The PDK used here is ASAP7 with modified .lib files: the timing, capacitance and power values were changed, while the .lef, .gds and wire RC files are unchanged. All results below are for the modified .lib, and differ from what the original PDK gives.

===== config.mk =====
export PLATFORM = asap7
export DESIGN_NAME = wptr_full_ctrl_flat
export DESIGN_NICKNAME = d
export VERILOG_FILES = /design/src/rtl/wptr_full_ctrl_if.sv /design/src/rtl/wptr_full_ctrl.sv /design/src/flat_wrapper.sv
export SDC_FILE = /design/constraint.sdc
export NUM_CORES = 1
export LEC_CHECK = 0
export ABC_AREA = 1
export BC_NLDM_LIB_FILES = /design/modified/asap7sc7p5t_AO_RVT_FF_nldm_211120.lib /design/modified/asap7sc7p5t_INVBUF_RVT_FF_nldm_220122.lib /design/modified/asap7sc7p5t_OA_RVT_FF_nldm_211120.lib /design/modified/asap7sc7p5t_SIMPLE_RVT_FF_nldm_211120.lib /design/modified/asap7sc7p5t_SEQ_RVT_FF_nldm_220123.lib
export BUFFER_PORTS_ARGS = -buffer_cell BUFx2_ASAP7_75t_R
export CORE_MARGIN = 0.5
export CORE_UTILIZATION = 60
export CORNER = BC
export CTS_BUF_LIST = BUFx8_ASAP7_75t_R
export CTS_CLUSTER_SIZE = 8
export DETAILED_ROUTE_END_ITERATION = 10
export GPL_ROUTABILITY_DRIVEN = 0
export GPL_TIMING_DRIVEN = 0
export PLACE_DENSITY_LB_ADDON = 0.25
export RECOVER_POWER = 50
export SLEW_MARGIN = 20
export SYNTH_ARGS = -nofsm -noshare
export SYNTH_HDL_FRONTEND = slang
export SYNTH_SLANG_ARGS = --single-unit

===== constraint.sdc =====
# times in ps, capacitances in fF
create_clock -name clk -period 590 [get_ports clk]
set_clock_uncertainty 20 [all_clocks]
set_input_delay 0 -clock clk [delete_from_list [all_inputs] [get_ports clk]]
set_output_delay 0 -clock clk [all_outputs]
set_load 0.5 [all_outputs]

===== src/rtl/wptr_full_ctrl_if.sv =====
// Write-side bundle for the async FIFO write pointer block.
// Carries the user request, the synchronized read pointer, the address and the status flags.
interface wptr_full_ctrl_if #(
  parameter int unsigned ADDR_WIDTH = 4
);
  localparam int unsigned PW = ADDR_WIDTH + 1;

  logic                  winc;
  logic [PW-1:0]         wq2_rptr;
  logic                  wovf_clr;
  logic [ADDR_WIDTH-1:0] waddr;
  logic [PW-1:0]         wptr;
  logic                  wfull;
  logic                  walmost_full;
  logic [PW-1:0]         wlevel;
  logic                  wovf;

  modport master (
    output winc, wq2_rptr, wovf_clr,
    input  waddr, wptr, wfull, walmost_full, wlevel, wovf
  );

  modport slave (
    input  winc, wq2_rptr, wovf_clr,
    output waddr, wptr, wfull, walmost_full, wlevel, wovf
  );
endinterface


===== src/rtl/wptr_full_ctrl.sv =====
// Async FIFO write-side pointer: binary address, Gray pointer, and full / almost-full /
// level / sticky overflow status against the read pointer synchronized into this domain.
module wptr_full_ctrl #(
  parameter int unsigned ADDR_WIDTH   = 4,
  parameter int unsigned AFULL_THRESH = 12
) (
  input logic             clk,
  input logic             rst,
  wptr_full_ctrl_if.slave bus
);
  localparam int unsigned PW = ADDR_WIDTH + 1;

  logic [PW-1:0] wbin_q, wbin_d;
  logic [PW-1:0] wptr_q, wptr_d;
  logic [PW-1:0] wlevel_q, wlevel_d;
  logic          wfull_q, wfull_d;
  logic          wafull_q, wafull_d;
  logic          wovf_q, wovf_d;
  logic [PW-1:0] rbin_c;
  logic          wacc_c;
  logic          wovf_set_c;

  // Gray-to-binary of the synchronized read pointer: bit i is the XOR of bits above and at i.
  always_comb begin
    rbin_c = '0;
    for (int i = 0; i < int'(PW); i++) begin
      rbin_c[i] = ^(bus.wq2_rptr >> i);
    end
  end

  always_comb begin
    wacc_c     = bus.winc & ~wfull_q;
    wovf_set_c = bus.winc & wfull_q;
    wbin_d     = wbin_q + PW'(wacc_c);
    wptr_d     = (wbin_d >> 1) ^ wbin_d;
    wlevel_d   = wbin_d - rbin_c;
    // Full when the next write pointer has lapped the read pointer by exactly one depth.
    wfull_d    = (wptr_d == {~bus.wq2_rptr[PW-1 -: 2], bus.wq2_rptr[PW-3:0]});
    wafull_d   = (wlevel_d >= PW'(AFULL_THRESH));
    wovf_d     = bus.wovf_clr ? wovf_set_c : (wovf_q | wovf_set_c);
  end

  always_ff @(posedge clk or posedge rst) begin
    if (rst) begin
      wbin_q   <= '0;
      wptr_q   <= '0;
      wlevel_q <= '0;
      wfull_q  <= 1'b0;
      wafull_q <= 1'b0;
      wovf_q   <= 1'b0;
    end else begin
      wbin_q   <= wbin_d;
      wptr_q   <= wptr_d;
      wlevel_q <= wlevel_d;
      wfull_q  <= wfull_d;
      wafull_q <= wafull_d;
      wovf_q   <= wovf_d;
    end
  end

  assign bus.waddr        = wbin_q[ADDR_WIDTH-1:0];
  assign bus.wptr         = wptr_q;
  assign bus.wlevel       = wlevel_q;
  assign bus.wfull        = wfull_q;
  assign bus.walmost_full = wafull_q;
  assign bus.wovf         = wovf_q;
endmodule


===== src/flat_wrapper.sv =====
// flat-port wrapper written by rule: the top's interface ports become plain ports
module wptr_full_ctrl_flat 
#(
  parameter int unsigned ADDR_WIDTH   = 4,
  parameter int unsigned AFULL_THRESH = 12
)
  (clk, rst, bus_winc, bus_wq2_rptr, bus_wovf_clr, bus_waddr, bus_wptr, bus_wfull, bus_walmost_full, bus_wlevel, bus_wovf);
  wptr_full_ctrl_if #(.ADDR_WIDTH(ADDR_WIDTH)) bus_i ();
  input logic clk;
  input logic rst;
  input wire logic [$bits(bus_i.winc)-1:0] bus_winc;
  input wire logic [$bits(bus_i.wq2_rptr)-1:0] bus_wq2_rptr;
  input wire logic [$bits(bus_i.wovf_clr)-1:0] bus_wovf_clr;
  output wire logic [$bits(bus_i.waddr)-1:0] bus_waddr;
  output wire logic [$bits(bus_i.wptr)-1:0] bus_wptr;
  output wire logic [$bits(bus_i.wfull)-1:0] bus_wfull;
  output wire logic [$bits(bus_i.walmost_full)-1:0] bus_walmost_full;
  output wire logic [$bits(bus_i.wlevel)-1:0] bus_wlevel;
  output wire logic [$bits(bus_i.wovf)-1:0] bus_wovf;
  assign bus_i.winc = bus_winc;
  assign bus_i.wq2_rptr = bus_wq2_rptr;
  assign bus_i.wovf_clr = bus_wovf_clr;
  assign bus_waddr = bus_i.waddr;
  assign bus_wptr = bus_i.wptr;
  assign bus_wfull = bus_i.wfull;
  assign bus_walmost_full = bus_i.walmost_full;
  assign bus_wlevel = bus_i.wlevel;
  assign bus_wovf = bus_i.wovf;
  wptr_full_ctrl #(.ADDR_WIDTH(ADDR_WIDTH), .AFULL_THRESH(AFULL_THRESH)) u_core (.clk(clk), .rst(rst), .bus(bus_i));
endmodule

===== asap7_excerpts/config.mk =====
# Some lines of asap7/config.mk
# The design's config.mk overrides what is set with ?=.
export DONT_USE_CELLS          = *x1p*_ASAP7* *xp*_ASAP7*
export DONT_USE_CELLS          += SDF* ICG*
export IO_PLACER_H             ?= M4
export IO_PLACER_V             ?= M5
export PLACE_DENSITY ?= 0.60
export MIN_ROUTING_LAYER       ?= M2
export MIN_CLK_ROUTING_LAYER   ?= M4
export MAX_ROUTING_LAYER       ?= M7

===== asap7_excerpts/tech.lef =====
# Some lines of asap7/lef/asap7_tech_1x_201209.lef
LAYER M2
  TYPE ROUTING ;
  DIRECTION HORIZONTAL ;
  WIDTH 0.018 ;
  PITCH 0.045 0.036 ;
END M2
LAYER M3
  TYPE ROUTING ;
  DIRECTION VERTICAL ;
  PITCH 0.036 ;
  WIDTH 0.018 ;
END M3
LAYER M4
  TYPE ROUTING ;
  DIRECTION HORIZONTAL ;
  PITCH 0.048 ;
  WIDTH 0.024 ;
END M4
LAYER M5
  TYPE ROUTING ;
  DIRECTION VERTICAL ;
  PITCH 0.048 ;
  WIDTH 0.024 ;
END M5
LAYER M6
  TYPE ROUTING ;
  DIRECTION HORIZONTAL ;
  PITCH 0.064 ;
  WIDTH 0.032 ;
END M6
LAYER M7
  TYPE ROUTING ;
  DIRECTION VERTICAL ;
  PITCH 0.064 ;
  WIDTH 0.032 ;
  TYPE ROUTING ;
  DIRECTION VERTICAL ;
END M7
# Some lines of asap7/lef/asap7sc7p5t_28_R_1x_220121a.lef
SITE asap7sc7p5t
  CLASS CORE ;
  SIZE 0.054 BY 0.270 ;
END asap7sc7p5t

===== asap7_excerpts/setRC.tcl =====
# Some lines of asap7/setRC.tcl
# kohm/um and fF/um, for estimates until the routed wires are extracted.
set_layer_rc -layer M2 -resistance 4.62311E-02 -capacitance 1.84542E-01
set_layer_rc -layer M3 -resistance 3.63251E-02 -capacitance 1.53955E-01
set_layer_rc -layer M4 -resistance 2.03083E-02 -capacitance 1.89434E-01
set_layer_rc -layer M5 -resistance 1.93005E-02 -capacitance 1.71593E-01
set_layer_rc -layer M6 -resistance 1.18619E-02 -capacitance 1.76146E-01
set_layer_rc -layer M7 -resistance 1.25311E-02 -capacitance 1.47030E-01
set_wire_rc -signal -resistance 3.23151E-02 -capacitance 1.73323E-01
set_wire_rc -clock -resistance 5.13971E-02 -capacitance 1.44549E-01

===== asap7_excerpts/modified/cells.lib =====
/* modified .lib (not the original values) */
/* An excerpt, not the whole library; the values are the modified ones that the flow read. Cells:
   for some kinds of gate, the type with the most instances after synthesis of run 1. Some cells of
   the worst setup path after synthesis of run 1 are included. Some of that path's arcs have their
   delay table, with only the index points near the path's slews and loads. Of an arc's conditions,
   only those that set its delay on the path are kept. The other tables are samples, cut to their
   first index points. Units and nominal conditions, the same in each file, are given once.
   Everything else is left out. */
/* /design/modified/asap7sc7p5t_AO_RVT_FF_nldm_211120.lib (modified) */
library (asap7sc7p5t_AO_RVT_FF_nldm_211120) {
  delay_model : table_lookup;
  capacitive_load_unit (1,ff);
  leakage_power_unit : "1pW";
  time_unit : "1ps";
  voltage_unit : "1V";
  nom_voltage : 0.77;
  lu_table_template (delay_template_7x7_x1) {
    variable_1 : input_net_transition;
    variable_2 : total_output_net_capacitance;
  }
  cell (AO21x1_ASAP7_75t_R) {
    area : 0.08748;
    leakage_power () {
      value : 145.987;
    }
    pin (Y) {
      direction : output;
      function : "(A1 * A2) + (B)";
      timing () {
        related_pin : "A1";
        timing_sense : positive_unate;
        timing_type : combinational;
        cell_fall (delay_template_7x7_x1) {
          index_1 ("40, 80, 160");
          index_2 ("1.44, 2.88, 5.76");
          values ( \
            "41.6401, 48.1206, 59.8168", \
            "51.8933, 58.271, 70.1596", \
            "66.908, 73.7347, 85.5967" \
          );
        }
      }
      timing () {
        related_pin : "A2";
        timing_sense : positive_unate;
        timing_type : combinational;
        cell_fall (delay_template_7x7_x1) {
          index_1 ("20, 40, 80");
          index_2 ("0.72, 1.44");
          values ( \
            "29.0349, 32.6746", \
            "35.1427, 38.8868", \
            "44.0015, 47.9196" \
          );
        }
      }
    }
    pin (A1) {
      direction : input;
      capacitance : 0.489806;
    }
    pin (A2) {
      direction : input;
      capacitance : 0.500997;
    }
    pin (B) {
      direction : input;
      capacitance : 0.501226;
    }
  }
}
/* /design/modified/asap7sc7p5t_INVBUF_RVT_FF_nldm_220122.lib (modified) */
library (asap7sc7p5t_INVBUF_RVT_FF_nldm_211120) {
  lu_table_template (delay_template_7x7_x1) {
    variable_1 : input_net_transition;
    variable_2 : total_output_net_capacitance;
  }
  power_lut_template (power_template_7x7_x1) {
    variable_1 : input_transition_time;
    variable_2 : total_output_net_capacitance;
  }
  cell (BUFx6f_ASAP7_75t_R) {
    area : 0.1458;
    leakage_power () {
      value : 490.548;
    }
    pin (Y) {
      direction : output;
      function : "A";
      timing () {
        related_pin : "A";
        timing_sense : positive_unate;
        timing_type : combinational;
        cell_rise (delay_template_7x7_x1) {
          index_1 ("5, 10");
          index_2 ("2.88, 5.76, 11.52");
          values ( \
            "18.4463, 21.2492, 26.0961", \
            "21.0461, 23.8347, 28.6395" \
          );
        }
      }
    }
    pin (A) {
      direction : input;
      capacitance : 1.0132;
    }
  }
  cell (INVx1_ASAP7_75t_R) {
    area : 0.04374;
    leakage_power () {
      value : 38.8133;
    }
    pin (Y) {
      direction : output;
      function : "!A";
      timing () {
        related_pin : "A";
        timing_sense : negative_unate;
        timing_type : combinational;
        cell_rise (delay_template_7x7_x1) {
          index_1 ("5, 10");
          index_2 ("0.72, 1.44, 2.88");
          values ( \
            "4.53029, 6.25288, 9.62597", \
            "5.8195, 7.71972, 11.0776" \
          );
        }
      }
      internal_power () {
        related_pin : "A";
        rise_power (power_template_7x7_x1) {
          index_1 ("5, 10, 20");
          index_2 ("0.72, 1.44, 2.88");
          values ( \
            "0.271638, 0.279762, 0.286428", \
            "0.261541, 0.266431, 0.271379", \
            "0.265068, 0.266979, 0.268572" \
          );
        }
      }
    }
    pin (A) {
      direction : input;
      capacitance : 0.581159;
    }
  }
}
/* /design/modified/asap7sc7p5t_OA_RVT_FF_nldm_211120.lib (modified) */
library (asap7sc7p5t_OA_RVT_FF_nldm_211120) {
  lu_table_template (delay_template_7x7_x1) {
    variable_1 : input_net_transition;
    variable_2 : total_output_net_capacitance;
  }
  cell (OAI21x1_ASAP7_75t_R) {
    area : 0.11664;
    leakage_power () {
      value : 147.435;
    }
    pin (Y) {
      direction : output;
      function : "(!A1 * !A2) + (!B)";
      timing () {
        related_pin : "A1";
        timing_sense : negative_unate;
        timing_type : combinational;
        cell_rise (delay_template_7x7_x1) {
          index_1 ("5, 10");
          index_2 ("0.72, 1.44, 2.88");
          values ( \
            "7.6241, 9.54004, 13.247", \
            "9.12952, 11.0154, 14.7337" \
          );
        }
      }
    }
    pin (A1) {
      direction : input;
      capacitance : 1.2516;
    }
    pin (A2) {
      direction : input;
      capacitance : 1.08971;
    }
    pin (B) {
      direction : input;
      capacitance : 1.39268;
    }
  }
}
/* /design/modified/asap7sc7p5t_SIMPLE_RVT_FF_nldm_211120.lib (modified) */
library (asap7sc7p5t_SIMPLE_RVT_FF_nldm_250407) {
  lu_table_template (delay_template_7x7) {
    variable_1 : input_net_transition;
    variable_2 : total_output_net_capacitance;
  }
  power_lut_template (power_template_7x7) {
    variable_1 : input_transition_time;
    variable_2 : total_output_net_capacitance;
  }
  cell (AND2x2_ASAP7_75t_R) {
    area : 0.08748;
    cell_leakage_power : 148.965;
    leakage_power () {
      value : 148.965;
    }
    pin (Y) {
      direction : output;
      function : "(A * B)";
      timing () {
        related_pin : "A";
        timing_sense : positive_unate;
        timing_type : combinational;
        cell_rise (delay_template_7x7) {
          index_1 ("5, 10, 20");
          index_2 ("1.44, 2.88");
          values ( \
            "17.2986, 20.2606", \
            "18.4532, 21.4124", \
            "20.5138, 23.4887" \
          );
        }
      }
    }
    pin (A) {
      direction : input;
      capacitance : 0.469387;
    }
    pin (B) {
      direction : input;
      capacitance : 0.478919;
    }
  }
  cell (FAx1_ASAP7_75t_R) {
    area : 0.20412;
    cell_leakage_power : 184.696;
    leakage_power () {
      value : 184.696;
    }
    pin (CON) {
      direction : output;
      function : "(!A * !B) + (!A * !CI) + (!B * !CI)";
      timing () {
        related_pin : "CI";
        timing_sense : negative_unate;
        timing_type : combinational;
        when : "(!A * B)";
        cell_rise (delay_template_7x7) {
          index_1 ("10, 20, 40");
          index_2 ("1.44, 2.88, 5.76");
          values ( \
            "31.0324, 43.6146, 68.3362", \
            "36.0883, 48.6836, 73.4955", \
            "45.8165, 59.1609, 83.9843" \
          );
        }
      }
    }
    pin (SN) {
      direction : output;
      function : "(A * B * !CI) + (A * !B * CI) + (!A * B * CI) + (!A * !B * !CI)";
    }
    pin (A) {
      direction : input;
      capacitance : 1.55289;
    }
    pin (B) {
      direction : input;
      capacitance : 1.7039;
    }
    pin (CI) {
      direction : input;
      capacitance : 1.25498;
    }
  }
  cell (NAND2x1_ASAP7_75t_R) {
    area : 0.08748;
    cell_leakage_power : 78.1344;
    leakage_power () {
      value : 78.1344;
    }
    pin (Y) {
      direction : output;
      function : "(!A) + (!B)";
    }
    pin (A) {
      direction : input;
      capacitance : 1.0574;
    }
    pin (B) {
      direction : input;
      capacitance : 1.05894;
    }
  }
  cell (NAND2x2_ASAP7_75t_R) {
    area : 0.1458;
    pin (Y) {
      direction : output;
      function : "(!A) + (!B)";
      timing () {
        related_pin : "A";
        timing_sense : negative_unate;
        timing_type : combinational;
        cell_fall (delay_template_7x7) {
          index_1 ("10, 20, 40, 80");
          index_2 ("1.44, 2.88");
          values ( \
            "7.18395, 9.0545", \
            "8.38607, 10.5458", \
            "9.81764, 12.5704", \
            "10.9084, 14.6316" \
          );
        }
      }
    }
    pin (A) {
      direction : input;
      capacitance : 2.05711;
    }
    pin (B) {
      direction : input;
      capacitance : 2.17732;
    }
  }
  cell (NOR2x2_ASAP7_75t_R) {
    area : 0.1458;
    cell_leakage_power : 107.346;
    leakage_power () {
      value : 107.346;
    }
    pin (Y) {
      direction : output;
      function : "(!A * !B)";
      timing () {
        related_pin : "A";
        timing_sense : negative_unate;
        timing_type : combinational;
        cell_rise (delay_template_7x7) {
          index_1 ("5, 10");
          index_2 ("1.44, 2.88");
          values ( \
            "10.7909, 13.8375", \
            "12.6898, 15.8423" \
          );
        }
      }
    }
    pin (A) {
      direction : input;
      capacitance : 1.79206;
    }
    pin (B) {
      direction : input;
      capacitance : 1.89259;
    }
  }
  cell (TIEHIx1_ASAP7_75t_R) {
    area : 0.04374;
    cell_leakage_power : 1.107;
    leakage_power () {
      value : 1.107;
    }
    pin (H) {
      direction : output;
      function : "1";
    }
  }
  cell (XOR2x2_ASAP7_75t_R) {
    area : 0.16038;
    cell_leakage_power : 334.366;
    leakage_power () {
      value : 334.366;
    }
    pin (Y) {
      direction : output;
      function : "(A * !B) + (!A * B)";
      timing () {
        related_pin : "A";
        timing_sense : non_unate;
        timing_type : combinational;
        cell_rise (delay_template_7x7) {
          index_1 ("5, 10, 20");
          index_2 ("1.44, 2.88");
          values ( \
            "21.3585, 23.7489", \
            "22.7152, 25.1094", \
            "25.0748, 27.471" \
          );
        }
      }
      internal_power () {
        related_pin : "B";
        rise_power (power_template_7x7) {
          index_1 ("5, 10, 20");
          index_2 ("1.44, 2.88");
          values ( \
            "1.5096, 1.52537", \
            "1.49531, 1.51426", \
            "1.48721, 1.50499" \
          );
        }
      }
    }
    pin (A) {
      direction : input;
      capacitance : 0.707036;
    }
    pin (B) {
      direction : input;
      capacitance : 0.768035;
    }
  }
}
/* /design/modified/asap7sc7p5t_SEQ_RVT_FF_nldm_220123.lib (modified) */
library (asap7sc7p5t_SEQ_RVT_FF_nldm_220123) {
  lu_table_template (delay_template_7x7) {
    variable_1 : input_net_transition;
    variable_2 : total_output_net_capacitance;
  }
  power_lut_template (passive_power_template_7x1) {
    variable_1 : input_transition_time;
  }
  cell (DFFASRHQNx1_ASAP7_75t_R) {
    area : 0.37908;
    leakage_power () {
      value : 392.782;
    }
    pin (QN) {
      direction : output;
      function : "IQN";
      timing () {
        related_pin : "CLK";
        timing_sense : non_unate;
        timing_type : rising_edge;
        cell_fall (delay_template_7x7) {
          index_1 ("5, 10");
          index_2 ("2.88, 5.76, 11.52");
          values ( \
            "69.6673, 84.021, 107.169", \
            "71.9588, 86.3081, 109.456" \
          );
        }
      }
    }
    pin (CLK) {
      direction : input;
      capacitance : 0.407553;
      internal_power () {
        when : "(!D * !RESETN * !SETN * !QN)";
        rise_power (passive_power_template_7x1) {
          index_1 ("5, 10, 20");
          values ( \
            "0.431505, 0.425261, 0.419214" \
          );
        }
      }
    }
    pin (D) {
      direction : input;
      capacitance : 0.504977;
    }
    pin (RESETN) {
      direction : input;
      capacitance : 0.650356;
    }
    pin (SETN) {
      direction : input;
      capacitance : 0.943213;
    }
    ff (IQN,IQNN) {
      clear : "!SETN";
      clocked_on : "CLK";
      next_state : "!D";
      preset : "!RESETN";
    }
  }
}

Results with the modified .lib:
== Word level (Yosys, flattened, before mapping) ==
Index checks and enable logic that the tools add are counted.

* $add $sub $neg: 2
* Magnitude comparators: 1
* Eq/ne operators: 1
* Muxes and demuxes: 1
* Bitwise operators: 6
* Reductions and logical operators: 5

{| class="wikitable"
|+ Operators by type and width
! kind !! count
|-
| $reduce_xor 5->1 || 5
|-
| $add 5x1->5 || 1
|-
| $eq 5x5->1 || 1
|-
| $ge 5x4->1 const B || 1
|-
| $sub 5x5->5 || 1
|-
| $xor 4x5->5 || 1
|-
| $and 1x1->1 || 2
|-
| $not 2->2 || 1
|-
| $mux 1 || 1
|-
| $not 1->1 || 1
|-
| $or 1x1->1 || 1
|}

* Bits in registers: 18
* Input bits: 9
* Output and inout bits: 17
* Logic and storage cells: 22

== Longest topological paths before layout ==
Gate-level depths: netlist of run 1.

* Depth in word-level cells: 5
* Gate-level depth with buffers: 13
* Mapped depth without buffers: 13

== Worst setup path before layout of run 1 ==
No wires, ideal clock.

* Kind: register -> register
* Start point: register u_core.wfull_q (netlist: u_core.bus.wfull)
* End point: register u_core.wafull_q (netlist: u_core.bus.walmost_full)
* Setup time: 8.7 ps
* Arrival: 346.0 ps
* Data required time: 561.3 ps
* Setup slack: 215.4 ps
* Stages on the path, launching flop included: 7
* Buffers on the path: 0
* Period minus slack after synthesis: 374.6 ps
* Path through: DFFASRHQNx1 > AO21x1 > AO21x1 > FAx1 > FAx1 > NAND2x2 > NAND2x2

* Longest elaborated chain between the ends: 5

{| class="wikitable"
|+ RTL lines
! item !! line !! source
|-
| start, declared || wptr_full_ctrl.sv:16 || <nowiki>logic wfull_q, wfull_d;</nowiki>
|-
| start signal, assigned || wptr_full_ctrl.sv:55 || <nowiki>wfull_q <= wfull_d;</nowiki>
|-
| $not 1->1 || wptr_full_ctrl.sv:32 || <nowiki>wacc_c = bus.winc & ~wfull_q;</nowiki>
|-
| $and 1x1->1 || wptr_full_ctrl.sv:32 ||
|-
| $add 5x1->5 || wptr_full_ctrl.sv:34 || <nowiki>wbin_d = wbin_q + PW'(wacc_c);</nowiki>
|-
| $sub 5x5->5 || wptr_full_ctrl.sv:36 || <nowiki>wlevel_d = wbin_d - rbin_c;</nowiki>
|-
| named net u_core.wlevel_d[2] || wptr_full_ctrl.sv:15 || <nowiki>logic [PW-1:0] wlevel_q, wlevel_d;</nowiki>
|-
| $ge 5x4->1 || wptr_full_ctrl.sv:39 || <nowiki>wafull_d = (wlevel_d >= PW'(AFULL_THRESH));</nowiki>
|-
| named net u_core.wafull_d || wptr_full_ctrl.sv:17 || <nowiki>logic wafull_q, wafull_d;</nowiki>
|-
| end signal, assigned || wptr_full_ctrl.sv:56 || <nowiki>wafull_q <= wafull_d;</nowiki>
|-
| end, declared || wptr_full_ctrl.sv:17 ||
|}

The timed path passes the listed nets, and every way through them passes these cells.

== Final worst setup path of run 1 ==
Same ends and word-level chain as after synthesis.

== Use of the excerpt's cells after synthesis of run 1 ==
{| class="wikitable"
|+ Cells by type
! cell type !! count !! area of all instances (µm²)
|-
| INVx1 || 29 || 1.268
|-
| DFFASRHQNx1 || 17 || 6.444
|-
| XOR2x2 || 15 || 2.406
|-
| NAND2x1 || 7 || 0.612
|-
| OAI21x1 || 3 || 0.350
|-
| FAx1 || 2 || 0.408
|-
| NAND2x2 || 2 || 0.292
|-
| AND2x2 || 2 || 0.175
|-
| AO21x1 || 2 || 0.175
|-
| BUFx6f || 1 || 0.146
|-
| NOR2x2 || 1 || 0.146
|-
| TIEHIx1 || 1 || 0.044
|-
| other types (8) || 18 || 2.464
|-
| total || 100 || 14.930
|}

== Cell delays on the worst setup path before layout of run 1 ==
No wires, ideal clock.

* Kind: register -> register
* Clock arrival at the launching flip-flop: 0.0 ps

{| class="wikitable"
|+ Arcs
! cell type !! arc !! edges !! input transition (ps) !! fanout !! load (fF) !! cell delay (ps)
|-
| DFFASRHQNx1 || CLK -> QN || rise -> fall || 0.0 || 3 || 3.74 || 71.7
|-
| AO21x1 || A1 -> Y || fall -> fall || 46.1 || 3 || 1.67 || 44.2
|-
| AO21x1 || A2 -> Y || fall -> fall || 20.8 || 1 || 1.25 || 32.0
|-
| FAx1 || CI -> CON || fall -> rise || 16.8 || 3 || 2.89 || 47.2
|-
| FAx1 || CI -> SN || rise -> fall || 79.6 || 2 || 2.50 || 115.3
|-
| NAND2x2 || A -> Y || fall -> rise || 89.5 || 1 || 2.06 || 28.2
|-
| NAND2x2 || A -> Y || rise -> fall || 29.7 || 1 || 0.50 || 7.5
|}

* Arrival: 346.0 ps
* Data required time: 561.3 ps
* Setup slack: 215.4 ps

Results with the modified .lib:
==> results of run 1 <==
[routing by layer]
metal / vias to the layer above / track usage, %
M7: - / 0
M5: 0 / 3.37
M6: 0 / 0
M3: 57 / 20.8
M2: 486 / 19.5
M1: 390 / -
M4: 14 / 2.78
[metrics by stage]
step	power (mW)	util, %
floorplan	0.297	-
global placement	0.332	77.5
detailed placement	0.334	77.5
CTS	0.393	87.5
global route	0.406	87.5
finish	0.394	87.5
[critical path: stages (launching register included)]
cell	delay, ps
DFFASRHQNx1	80
AO21x1	47
AO21x1	33
FAx1	54
FAx1	124
NAND2x2	30
NAND2x2	8
[synthesized netlist by cell type]
| cell | count |
|---|---|
| AND2x2 | 2 |
| AO21x1 | 2 |
| AO22x1 | 1 |
| BUFx6f | 1 |
| DFFASRHQNx1 | 17 |
| FAx1 | 2 |
| INVx1 | 29 |
| INVx2 | 4 |
| INVx3 | 1 |
| NAND2x1 | 7 |
| NAND2x2 | 2 |
| NAND3x1 | 3 |
| NAND3x2 | 1 |
| NOR2x1 | 1 |
| NOR2x2 | 1 |
| OAI21x1 | 3 |
| TIEHIx1 | 1 |
| XNOR2x2 | 4 |
| XOR2x1 | 3 |
| XOR2x2 | 15 |
[state kept, by name, indices dropped and copies added (netlist names)]
signal and count:
u_core.bus.walmost_full 1, u_core.wbin_q 5, u_core.bus.wptr 4, u_core.bus.wfull 1, u_core.bus.wovf 1, u_core.bus.wlevel 5
[kinds of logic after synthesis]
logic type | synth area share [%]
AND/OR/NAND/NOR | 14.0
adder cells (fa/ha/maj) | 2.73
buffers and inverters | 11.5
other | 0.293
flip-flops | 43.2
AO/OA/AOI/OAI | 4.39
XOR/XNOR | 23.9
[worst min path at each step]
stage	startpoint	end	cells after the start	slack (ps)
floorplan	rst	u_core.bus.walmost_full	1	-30
global placement	rst	u_core.bus.wptr[3]	2	-7
detailed placement	rst	u_core.bus.wptr[3]	2	-7
CTS	bus_winc	u_core.wbin_q[0]	5	3
global route	bus_winc	u_core.wbin_q[0]	5	5
finish	bus_winc	u_core.wbin_q[0]	5	4
[power groups by stage]
stage / registers [mW] / clock network (mW) / logic (mW)
2_1_floorplan: 0.113 / 0 / 0.184
3_3_place_gp: 0.113 / 0 / 0.218
3_5_place_dp: 0.114 / 0 / 0.220
4_1_cts: 0.112 / 0.0400 / 0.241
5_1_grt: 0.113 / 0.0416 / 0.251
6_report: 0.112 / 0.0399 / 0.241
[layout make-up]
class | count | share of cell area [%]
tie cells | 17 | 3.56
clock inverters | 1 | 0.279
clock buffers | 3 | 2.51
inverters | 34 | 7.53
well taps | 36 | 5.02
repair buffers | 50 | 17.4
flip-flops and latches | 17 | 30.8
plain buffers | 1 | 0.697
multi-input cells | 47 | 32.1
==> results.md, run 1 <==
* Status: completed
* Mean Syn Cell Area at around 0.15 um2
* Switching share of power at around 30%
* DR vias/cell at about 4.6
* FF+latch area at 6.44 um2
* Synth top area share at 43.2%
* GRT Overall Usage at 9.47%
* DRT iter0 DRCs at 1
* Final Critical Period at ~400 ps
* Sequential area share after synthesis at 43.2%
* GR Overflow Total at 0
* Required @ worst endpoint at 622 ps
* Critical Path Start: u_core.bus.wfull
* Internal Pwr Total at 0.276 mW
* PwrDens at 18800 mW/mm2
* Post-CTS Setup Repair Bufs at 0
* Startpoint Class: register
* Worst rel slew slack at 64.8%
* Synth area leaders: DFFASRHQNx1 43%, XOR2x2 16%, INVx1 8.5%, XNOR2x2 4.3%, NAND2x1 4.1%
* Post-DP Area at 18.5 um2
* Share of post-route cells with drive strength above 1 at 50.0%
* Synthesized instance count at 100
* Post-Synthesis Cell Area at 14.9 um2
* Port Buffer Count at 25
* M4 WL post-DR at 25 um
* Crit path to: u_core.bus.walmost_full
* FMAX at 2490 MHz
* DRC at 0
* # hold bufs at CTS at 25
* Reg2reg path depth at 6
* Unrepaired setup endpoints after global routing: no
* DR WL M3 at 128 um
* ANT nets after route at 0
* Reg-to-Reg End: u_core.bus.walmost_full
* Final setup viols at 0
* Clock tree buffer depth at 2
* Commonest non-fill, non-tap cell in the layout: BUFx2
* Seq pwr share at 28.6%
* First drt pass iteration count at 2
* Synthesis warning total at 1
* Resized cells post-CTS at 0
* Clk root buf: BUFx8
* Flop2flop setup slack at 189 ps
* Die ar. at 35.9 um2
* Skew-Pair Late Insertion Delay at 55 ps
* Starting Density at 62.5%
* WS Path Type: register to register
* Post-detail-place hpwl at 159 um
* P&R area growth vs syn at 40.0%
* Total routed wirelength at 238 um
* Setup TNS at 0 ps
* Wirelength per Cell at 1.16 um
* H-tree depth at 1
* Slew Limit Fails at 0
* Post-Layout Cell Count at 206
* DIE HEIGHT at 5.99 um
* WL M2 at 76 um
* Number of I/O pins at 26
* Crit Path Max Fanout at 3
* Via count at between 900 and 1000
* Top cell type by total area after synthesis: DFFASRHQNx1
* Kind of end point of the critical path: register
* Largest net degree at the start of global routing at 18
* Clock share of power at 10.1%
* Hold Slack at 3.94 ps
* First-pass GRT wire length at 410 um
* Worst Setup Slack, final at 189 ps
* Top layer in use: M5
* Die width at roughly 6.0 um
* Comb power frac at 61.3%
* Yosys reg bits at 17
* Worst R2R Start: u_core.bus.wfull
* Hold crit path type: input pin to register
* Worst slew pin tran at about 110 ps
* Num CTS Buffers at 3
* Leakage at just over 20 nW
* Sink Count at 17
* Final instance area at 20.9 um2
* Final Hold Fails at 0
* Max cap viols at 0
* Switching power at 0.118 mW
* Final #Nets at 182
* Place WS at 191 ps
* Site Rows at 18
* Vias in the first global route at a little under 1000
* Most frequent cells in the layout: 50 x BUFx2, 29 x INVx1, 17 x DFFASRHQNx1, 17 x TIEHIx1, 15 x XOR2x2
* Area of the multi-input gates at 6.72 um2
* # fillers at 100
* Worst-case vdd ir drop at 8.66 mV
* Inserted Diodes at 0
* Placed insts at ~180
* Post-synth cell types at 20
* Period utilization at 67.9%
* Clock Pin Slew Worst Setup and Hold Paths at 16 ps
* Critical path arrival at 433 ps
* CORE AREA at between 20 and 25 um2
* CTS tree: done
Note: power is estimated with default switching activity, not from simulation.
==> run 2: changes to the inputs <==
--- a/config.mk
+++ b/config.mk
@@ -5,11 +5,11 @@
 export SDC_FILE = /design/constraint.sdc
 export NUM_CORES = 1
 export LEC_CHECK = 0
-export ABC_AREA = 1
+export ABC_AREA = 0
 export BC_NLDM_LIB_FILES = /design/modified/asap7sc7p5t_AO_RVT_FF_nldm_211120.lib /design/modified/asap7sc7p5t_INVBUF_RVT_FF_nldm_220122.lib /design/modified/asap7sc7p5t_OA_RVT_FF_nldm_211120.lib /design/modified/asap7sc7p5t_SIMPLE_RVT_FF_nldm_211120.lib /design/modified/asap7sc7p5t_SEQ_RVT_FF_nldm_220123.lib
 export BUFFER_PORTS_ARGS = -buffer_cell BUFx2_ASAP7_75t_R
 export CORE_MARGIN = 0.5
-export CORE_UTILIZATION = 60
+export CORE_UTILIZATION = 55
 export CORNER = BC
 export CTS_BUF_LIST = BUFx8_ASAP7_75t_R
 export CTS_CLUSTER_SIZE = 8
==> constraint.sdc (replaced) <==
# times in ps, capacitances in fF
create_clock -name clk -period 390 [get_ports clk]
set_clock_uncertainty 20 [all_clocks]
set_input_delay 0 -clock clk [delete_from_list [all_inputs] [get_ports clk]]
set_output_delay 0 -clock clk [all_outputs]
set_load 0.5 [all_outputs]
Results with the modified .lib:
==> run 2 against run 1 <==
Largest cell class is now sequential cells. Combinational power up 37%. Highest routed layer unchanged. Flip-flop and latch count unchanged. Critical endpoint unchanged. Register-to-register slack worse by 180 ps. Count of clock-buffer cells in the layout unchanged. Largest power group unchanged. Fmax up 5.4%. Critical path type unchanged.
==> results.md, run 2 <==
* Leakage at 20.0 nW (was 20.6 nW)
* Largest net degree at the start of global routing at 18 (unchanged)
* Worst R2R Start: u_core.bus.wfull (unchanged)
* # fillers at 105 (was 100)
* Most used DFF post-synth: DFFASRHQNx1 (unchanged)
* FF+latch area at 6.44 um2 (unchanged)
* Post-synth ARST share at 100% (unchanged)
* Post-synth cell types at 24 (was 20)
* Starting Density at 57.8% (was 62.5%)
* Placed insts at 163 (was 177)
* Final #Nets at 170 (was 182)
* P&R area growth vs syn at 44.7% (was 40.0%)
* Skew-Pair Late Insertion Delay at 55 ps (about the same)
* Synth top area share at 46.7% (was 43.2%)
* Vias in the first global route at 944 (was 982)
* CORE AREA at 23.9 um2 (unchanged)
* Buf+Inv Stages, Crit Path at 1 (was 0)
* Reg-to-Reg End: u_core.bus.walmost_full (unchanged)
* Site Rows at 18 (unchanged)
* Crit Path Max Fanout at 4 (was 3)
* Die ar. at 36.1 um2 (was 35.9 um2)
* Slowest stage delay, CP at 77 ps (was 124 ps)
* Total routed wirelength at 249 um (was 238 um)
* Kind of end point of the critical path: register (unchanged)
* Slowest CP cell: DFFASRHQNx1 (was FAx1)
* Place WS at -0.974 ps (was 191 ps)
* Worst rel slew slack at 76.9% (was 64.8%)
* Sequential area share after synthesis at 46.7% (was 43.2%)
* Area of the multi-input gates at 6.14 um2 (was 6.72 um2)
* Synthesized instance count at 86 (was 100)
* Total power at 0.560 mW (was 0.394 mW)
* Flop2flop setup slack at 10 ps (was 189 ps)
* Top post-synthesis cells by count: 21 x INVx1, 17 x DFFASRHQNx1, 14 x XNOR2x2 (was 29 x INVx1, 17 x DFFASRHQNx1, 15 x XOR2x2)
* Post-Synthesis Cell Area at 13.8 um2 (was 14.9 um2)
* ANT nets after route at 0 (unchanged)
* PwrDens at 28100 mW/mm2 (was 18800 mW/mm2)
* DRC at 0 (unchanged)
* Period utilization at 97.5% (was 67.9%)
* Post-detail-place hpwl at 167 um (was 159 um)
* Synth area leaders: DFFASRHQNx1 47%, XNOR2x2 16%, INVx1 6.7%, XOR2x2 5.8%, FAx1 3.0% (was DFFASRHQNx1 43%, XOR2x2 16%, INVx1 8.5%, XNOR2x2 4.3%, NAND2x1 4.1%)
* Post-Layout Cell Count at 194 (was 206)
* GRT Overall Usage at 9.13% (was 9.47%)
* Yosys reg bits at 17 (unchanged)
* Status: completed (unchanged)
* Critical path arrival at 410 ps (was 433 ps)
* Slew Limit Fails at 0 (unchanged)
* CTS tree: done (unchanged)
* Top-count cell post-synth: INVx1 (unchanged)
* FMAX at 2630 MHz (was 2490 MHz)
* Crit-path cells: AO21x1 -> AND2x2 -> OR2x2 -> FAx1 -> BUFx3 -> OA21x2 -> MAJx2 -> NOR3x1 -> OR3x1 (was AO21x1 -> AO21x1 -> FAx1 -> FAx1 -> NAND2x2 -> NAND2x2)
* Clock Pin Slew Worst Setup and Hold Paths at 16 ps (about the same)
* Inserted Diodes at 0 (unchanged)
* Final setup viols at 0 (unchanged)
* Port Buffer Count at 25 (unchanged)
* GR Overflow Total at 0 (unchanged)
* First drt pass iteration count at 3 (was 2)
* WS Path Type: register to register (unchanged)
* Synthesis warning total at 1 (unchanged)
* Worst-case vdd ir drop at 11.3 mV (was 8.66 mV)
* Number of I/O pins at 26 (unchanged)
* Clock tree buffer depth at 2 (unchanged)
* Worst slew pin tran at 74.1 ps (was 113 ps)
* DRT iter0 DRCs at 9 (was 1)
* Die width at 6.01 um (was 5.99 um)
* Required @ worst endpoint at 420 ps (was 622 ps)
* First-pass GRT wire length at 394 um (was 410 um)
* Wirelength per Cell at 1.28 um (was 1.16 um)
* Critical Path Start: u_core.bus.wfull (unchanged)
* WP depth at 9 (was 6)
* DIE HEIGHT at 6.01 um (was 5.99 um)
* Commonest non-fill, non-tap cell in the layout: BUFx2 (unchanged)
* H-tree depth at 1 (unchanged)
* Crit path to: u_core.bus.walmost_full (unchanged)
* Num CTS Buffers at 3 (unchanged)
* Resized cells post-CTS at 0 (unchanged)
* Most frequent cells in the layout: 48 x BUFx2, 22 x INVx1, 17 x DFFASRHQNx1, 17 x TIEHIx1, 14 x XNOR2x2 (was 50 x BUFx2, 29 x INVx1, 17 x DFFASRHQNx1, 17 x TIEHIx1, 15 x XOR2x2)
* Share of post-route cells with drive strength above 1 at 57.0% (was 50.0%)
* DR vias/cell at 4.95 (was 4.60)
* Max cap viols at 0 (unchanged)
* Worst Setup Slack, final at 9.60 ps (was 189 ps)
* Mean Syn Cell Area at 0.160 um2 (was 0.149 um2)
* Largest delay share family, worst path: simple AND/OR/NAND/NOR gates (was adder cells)
* Final Critical Period at 380 ps (was 401 ps)
* Via count at 961 (was 947)
* Sink Count at 17 (unchanged)
* Startpoint Class: register (unchanged)
* Final Hold Fails at 0 (unchanged)
* Hold crit path type: input pin to register (unchanged)
* Top cell type by total area after synthesis: DFFASRHQNx1 (unchanged)
* Clk root buf: BUFx8 (unchanged)
* Reg2reg path depth at 9 (was 6)
[run 2: changes by cell type in the layout (fill, tap and decap cells not counted), sizes merged, moves of 3 or more]
cell   change
OR2        +3
XNOR2     +10
NAND2      -8
XOR2      -13
NAND3      -4
INV        -9
OAI21      -3
[run 2: repair_timing]
action / 4_1_cts / 5_1_grt
setup buffers: 1 / 3
endpoints found under the hold margin: 34 / 0
hold buffers: 23 / 0
setup endpoints to repair: 1 / 1
pin swaps: 1 / 4
[run 2: how the worst min path moves through the flow]
| stage | endpoint | depth (start not counted) | startpoint |
|---|---|---|---|
| after floorplan | u_core.bus.walmost_full | 1 | rst |
| after global placement | u_core.bus.wptr[3] | 2 | rst |
| after detailed placement | u_core.bus.wptr[3] | 2 | rst |
| after CTS | u_core.bus.wfull | 5 | bus_wq2_rptr[1] |
| after global routing | u_core.wbin_q[3] | 5 | bus_winc |
| final | u_core.wbin_q[3] | 5 | bus_winc |
[run 2: cells by family (layout without fill, tap and decap cells)]
family          after synthesis  in the layout  share of synthesized area [%]
other cells                   1             17                          0.317
xor+xnor                     19             19                           22.1
flops                        17             17                           46.7
compound gates                6              6                           6.13
simple gates                 15             15                           12.4
buf+inv                      25             81                           8.46
fa+ha+maj                     3              3                           3.91
[run 2: stage by stage]
| stage | hold WS (ps) | util (%) | setup TNS [ps] | cell area [um2] |
|---|---|---|---|---|
| final | 2.12 | 83.6 | 0 | 20.0 |
| after global routing | 1.89 | 83.6 | -1.36 | 20.0 |
| after CTS | 1.22 | 82.5 | 0 | 19.7 |
| after detailed placement | -7.28 | 72.7 | -0.974 | 17.4 |
| after global placement | -7.91 | 72.7 | 0 | 17.4 |
| after floorplan | -30.0 | - | 0 | 14.5 |
[run 2: cell type report]
cell class              count  area share, %
tie cells                  17           3.73
repair buffers             52           19.3
flip-flops and latches     17           32.3
well taps                  36           5.26
multi-input cells          43           30.8
inverters                  25           5.84
clock inverters             1          0.219
clock buffers               3           2.63
[run 2: worst min-delay path, cell delays in order]
cell and delay, ps:
BUFx2 17, BUFx2 23, AND5x2 30, XNOR2x2 21
INVx2 5
[run 2: layer usage]
metal  vias up  wire length (um)  track usage (%)
M1         376                 -                -
M2         521                77             16.6
M3          46               137             20.6
M4          18                18             2.54
M5           0                15             4.86
M6           0                 0                0
M7           -                 0                0
[run 2: where the power goes]
part / switching, mW / internal, mW / total, mW
Combinational: 0.106 / 0.223 / 0.330
Sequential: 0.0164 / 0.155 / 0.171
Clock: 0.0184 / 0.0411 / 0.0595
==> run 3: changes to the inputs <==
--- a/config.mk
+++ b/config.mk
@@ -9,15 +9,15 @@
 export BC_NLDM_LIB_FILES = /design/modified/asap7sc7p5t_AO_RVT_FF_nldm_211120.lib /design/modified/asap7sc7p5t_INVBUF_RVT_FF_nldm_220122.lib /design/modified/asap7sc7p5t_OA_RVT_FF_nldm_211120.lib /design/modified/asap7sc7p5t_SIMPLE_RVT_FF_nldm_211120.lib /design/modified/asap7sc7p5t_SEQ_RVT_FF_nldm_220123.lib
 export BUFFER_PORTS_ARGS = -buffer_cell BUFx2_ASAP7_75t_R
 export CORE_MARGIN = 0.5
-export CORE_UTILIZATION = 55
+export CORE_UTILIZATION = 40
 export CORNER = BC
 export CTS_BUF_LIST = BUFx8_ASAP7_75t_R
+export CTS_CLUSTER_DIAMETER = 25
 export CTS_CLUSTER_SIZE = 8
 export DETAILED_ROUTE_END_ITERATION = 10
 export GPL_ROUTABILITY_DRIVEN = 0
 export GPL_TIMING_DRIVEN = 0
 export PLACE_DENSITY_LB_ADDON = 0.25
-export RECOVER_POWER = 50
 export SLEW_MARGIN = 20
 export SYNTH_ARGS = -nofsm -noshare
 export SYNTH_HDL_FRONTEND = slang
Results with the modified .lib:
==> run 3 against run 2 <==
Fmax up 0.79%. Largest power group unchanged. Final cell count is 2.6% higher. Highest routed layer unchanged. Global-route usage down 2.7 points. Register-to-register slack better by 3 ps.
==> results.md, run 3 (synthesis gave the netlist of run 2 again) <==
* DR vias/cell at 4.65 (was 4.95)
* Sink Count at 17 (unchanged)
* FMAX at 2650 MHz (was 2630 MHz)
* Internal Pwr Total at 0.418 mW (was 0.419 mW)
* Setup TNS at 0 ps (unchanged)
* Required @ worst endpoint at 407 ps (was 420 ps)
* Num CTS Buffers at 3 (unchanged)
* H-tree depth at 1 (unchanged)
* Final Hold Fails at 0 (unchanged)
* GR Overflow Total at 0 (unchanged)
* Status: completed (unchanged)
* Die ar. at 47.2 um2 (was 36.1 um2)
* Share of post-route cells with drive strength above 1 at 56.7% (was 57.0%)
* Starting Density at 41.7% (was 57.8%)
* Period utilization at 96.8% (was 97.5%)
* Site Rows at 21 (was 18)
* Startpoint Class: register (unchanged)
* ANT nets after route at 0 (unchanged)
* Final Critical Period at 377 ps (was 380 ps)
* Worst rel slew slack at 77.4% (was 76.9%)
* P&R area growth vs syn at 45.3% (was 44.7%)
* Switching power at 0.137 mW (was 0.141 mW)
* Commonest non-fill, non-tap cell in the layout: BUFx2 (unchanged)
* Most frequent cells in the layout: 48 x BUFx2, 22 x INVx1, 17 x DFFASRHQNx1, 17 x TIEHIx1, 14 x XNOR2x2 (unchanged)
* Final setup viols at 0 (unchanged)
* Seq pwr share at 30.7% (was 30.5%)
* Place WS at -2.94 ps (was -0.974 ps)
* Worst Setup Slack, final at 12.6 ps (was 9.60 ps)
* CORE AREA at 33.1 um2 (was 23.9 um2)
* Total power at 0.555 mW (was 0.560 mW)
* PwrDens at 27700 mW/mm2 (was 28100 mW/mm2)
* Resized cells post-CTS at 0 (unchanged)
* DIE HEIGHT at 6.87 um (was 6.01 um)
* GRT Overall Usage at 6.43% (was 9.13%)
* DRC at 0 (unchanged)
* Leakage at 19.9 nW (was 20.0 nW)
* Vias in the first global route at 970 (was 944)
* Finished Core Util at 60.6% (was 83.6%)
* Via count at 926 (was 961)
* Wirelength per Cell at 1.09 um (was 1.28 um)
* First drt pass iteration count at 2 (was 3)
* Clk root buf: BUFx8 (unchanged)
* Worst-case vdd ir drop at 11.3 mV (about the same)
* Total routed wirelength at 217 um (was 249 um)
* WS Path Type: register to register (unchanged)
* Crit Path Max Fanout at 3 (was 4)
* Switching share of power at 24.7% (was 25.2%)
* Inserted Diodes at 0 (unchanged)
* Clock share of power at 10.7% (was 10.6%)
* Clock Pin Slew Worst Setup and Hold Paths at 15 ps (was 16 ps)
* Comb power frac at 58.6% (was 58.9%)
* Slew Limit Fails at 0 (unchanged)
* Hold crit path type: input pin to register (unchanged)
* Post-detail-place hpwl at 164 um (was 167 um)
* Flop2flop setup slack at 13 ps (was 10 ps)
* DRT iter0 DRCs at 6 (was 9)
* Port Buffer Count at 25 (unchanged)
* First-pass GRT wire length at 380 um (was 394 um)
* Max cap viols at 0 (unchanged)
* Largest net degree at the start of global routing at 18 (unchanged)
* Hold Slack at 0.482 ps (was 2.12 ps)
* Critical path arrival at 395 ps (was 410 ps)
* Skew-Pair Late Insertion Delay at 55 ps (about the same)
* Number of I/O pins at 26 (unchanged)
* Kind of end point of the critical path: register (unchanged)
* CTS tree: done (unchanged)
* Die width at 6.87 um (was 6.01 um)
* Clock tree buffer depth at 2 (unchanged)
* Final #Nets at 169 (was 170)
* Worst slew pin tran at 72.3 ps (was 74.1 ps)
run 3: cell count changes in the layout (fill, tap and decap cells not counted):
cell,previous run,this run
BUFx3,4,3
run 3: power groups by stage:
stage | registers [mW] | clock network (mW) | logic [mW]
after floorplan | 0.172 | 0 | 0.242
after global placement | 0.173 | 0 | 0.294
after detailed placement | 0.174 | 0 | 0.297
after CTS | 0.171 | 0.0599 | 0.320
after global routing | 0.173 | 0.0616 | 0.338
final | 0.171 | 0.0592 | 0.325
run 3: metrics by stage:
step                instance area [um2]  std cells
detailed placement                 17.5        169
global route                       20.0        199
finish                             20.0        199
floorplan                          14.5        102
CTS                                19.9        197
global placement                   17.5        169
run 3: layout make-up:
type | count | area (um2)
multi-input combinational | 43 | 6.14
clock buffer | 3 | 0.525
fill | 181 | 13.0
tie | 17 | 0.744
clock inverter | 1 | 0.0437
timing repair buffer | 51 | 3.76
tap | 42 | 1.22
sequential | 17 | 6.44
inverter | 25 | 1.17
run 3: repair_timing:
item	CTS	global route
gates cloned	0	0
hold endpoints to repair	34	0
setup endpoints to repair	1	1
pin swaps	1	3
setup buffers	1	2
hold buffers	23	0
run 3: critical path: stages (launching register included):
cell and delay [ps]:
DFFASRHQNx1 72, NAND2x1 26, OR2x2 28, AND2x2 21, OR2x2 23, FAx1 34
BUFx3 39, OA21x2 14, MAJx2 34, NOR3x1 20, OR2x2 27
run 3: final timing paths:
| path | start | to | cells past startpoint |
|---|---|---|---|
| setup / recovery | u_core.bus.wfull | u_core.bus.wlevel[4] | 10 |
| hold / removal | bus_wq2_rptr[1] | u_core.bus.wfull | 5 |
| setup reg to reg | u_core.bus.wfull | u_core.bus.wlevel[4] | 10 |
| hold reg to reg | u_core.wbin_q[4] | u_core.bus.wptr[3] | 2 |
| max in group asynchronous | rst | u_core.bus.wlevel[0] | 6 |
| min in group asynchronous | rst | u_core.bus.wlevel[3] | 6 |
run 3: layer usage:
| layer | wire length [um] | GRT usage, % | up-vias | share of wire, % |
|---|---|---|---|---|
| M1 | - | - | 374 | - |
| M2 | 68 | 11.2 | 484 | 31 |
| M3 | 118 | 14.1 | 44 | 54 |
| M4 | 13 | 1.56 | 24 | 6.0 |
| M5 | 17 | 4.63 | 0 | 7.8 |
| M6 | 0 | 0 | 0 | 0 |
| M7 | 0 | 0 | - | 0 |
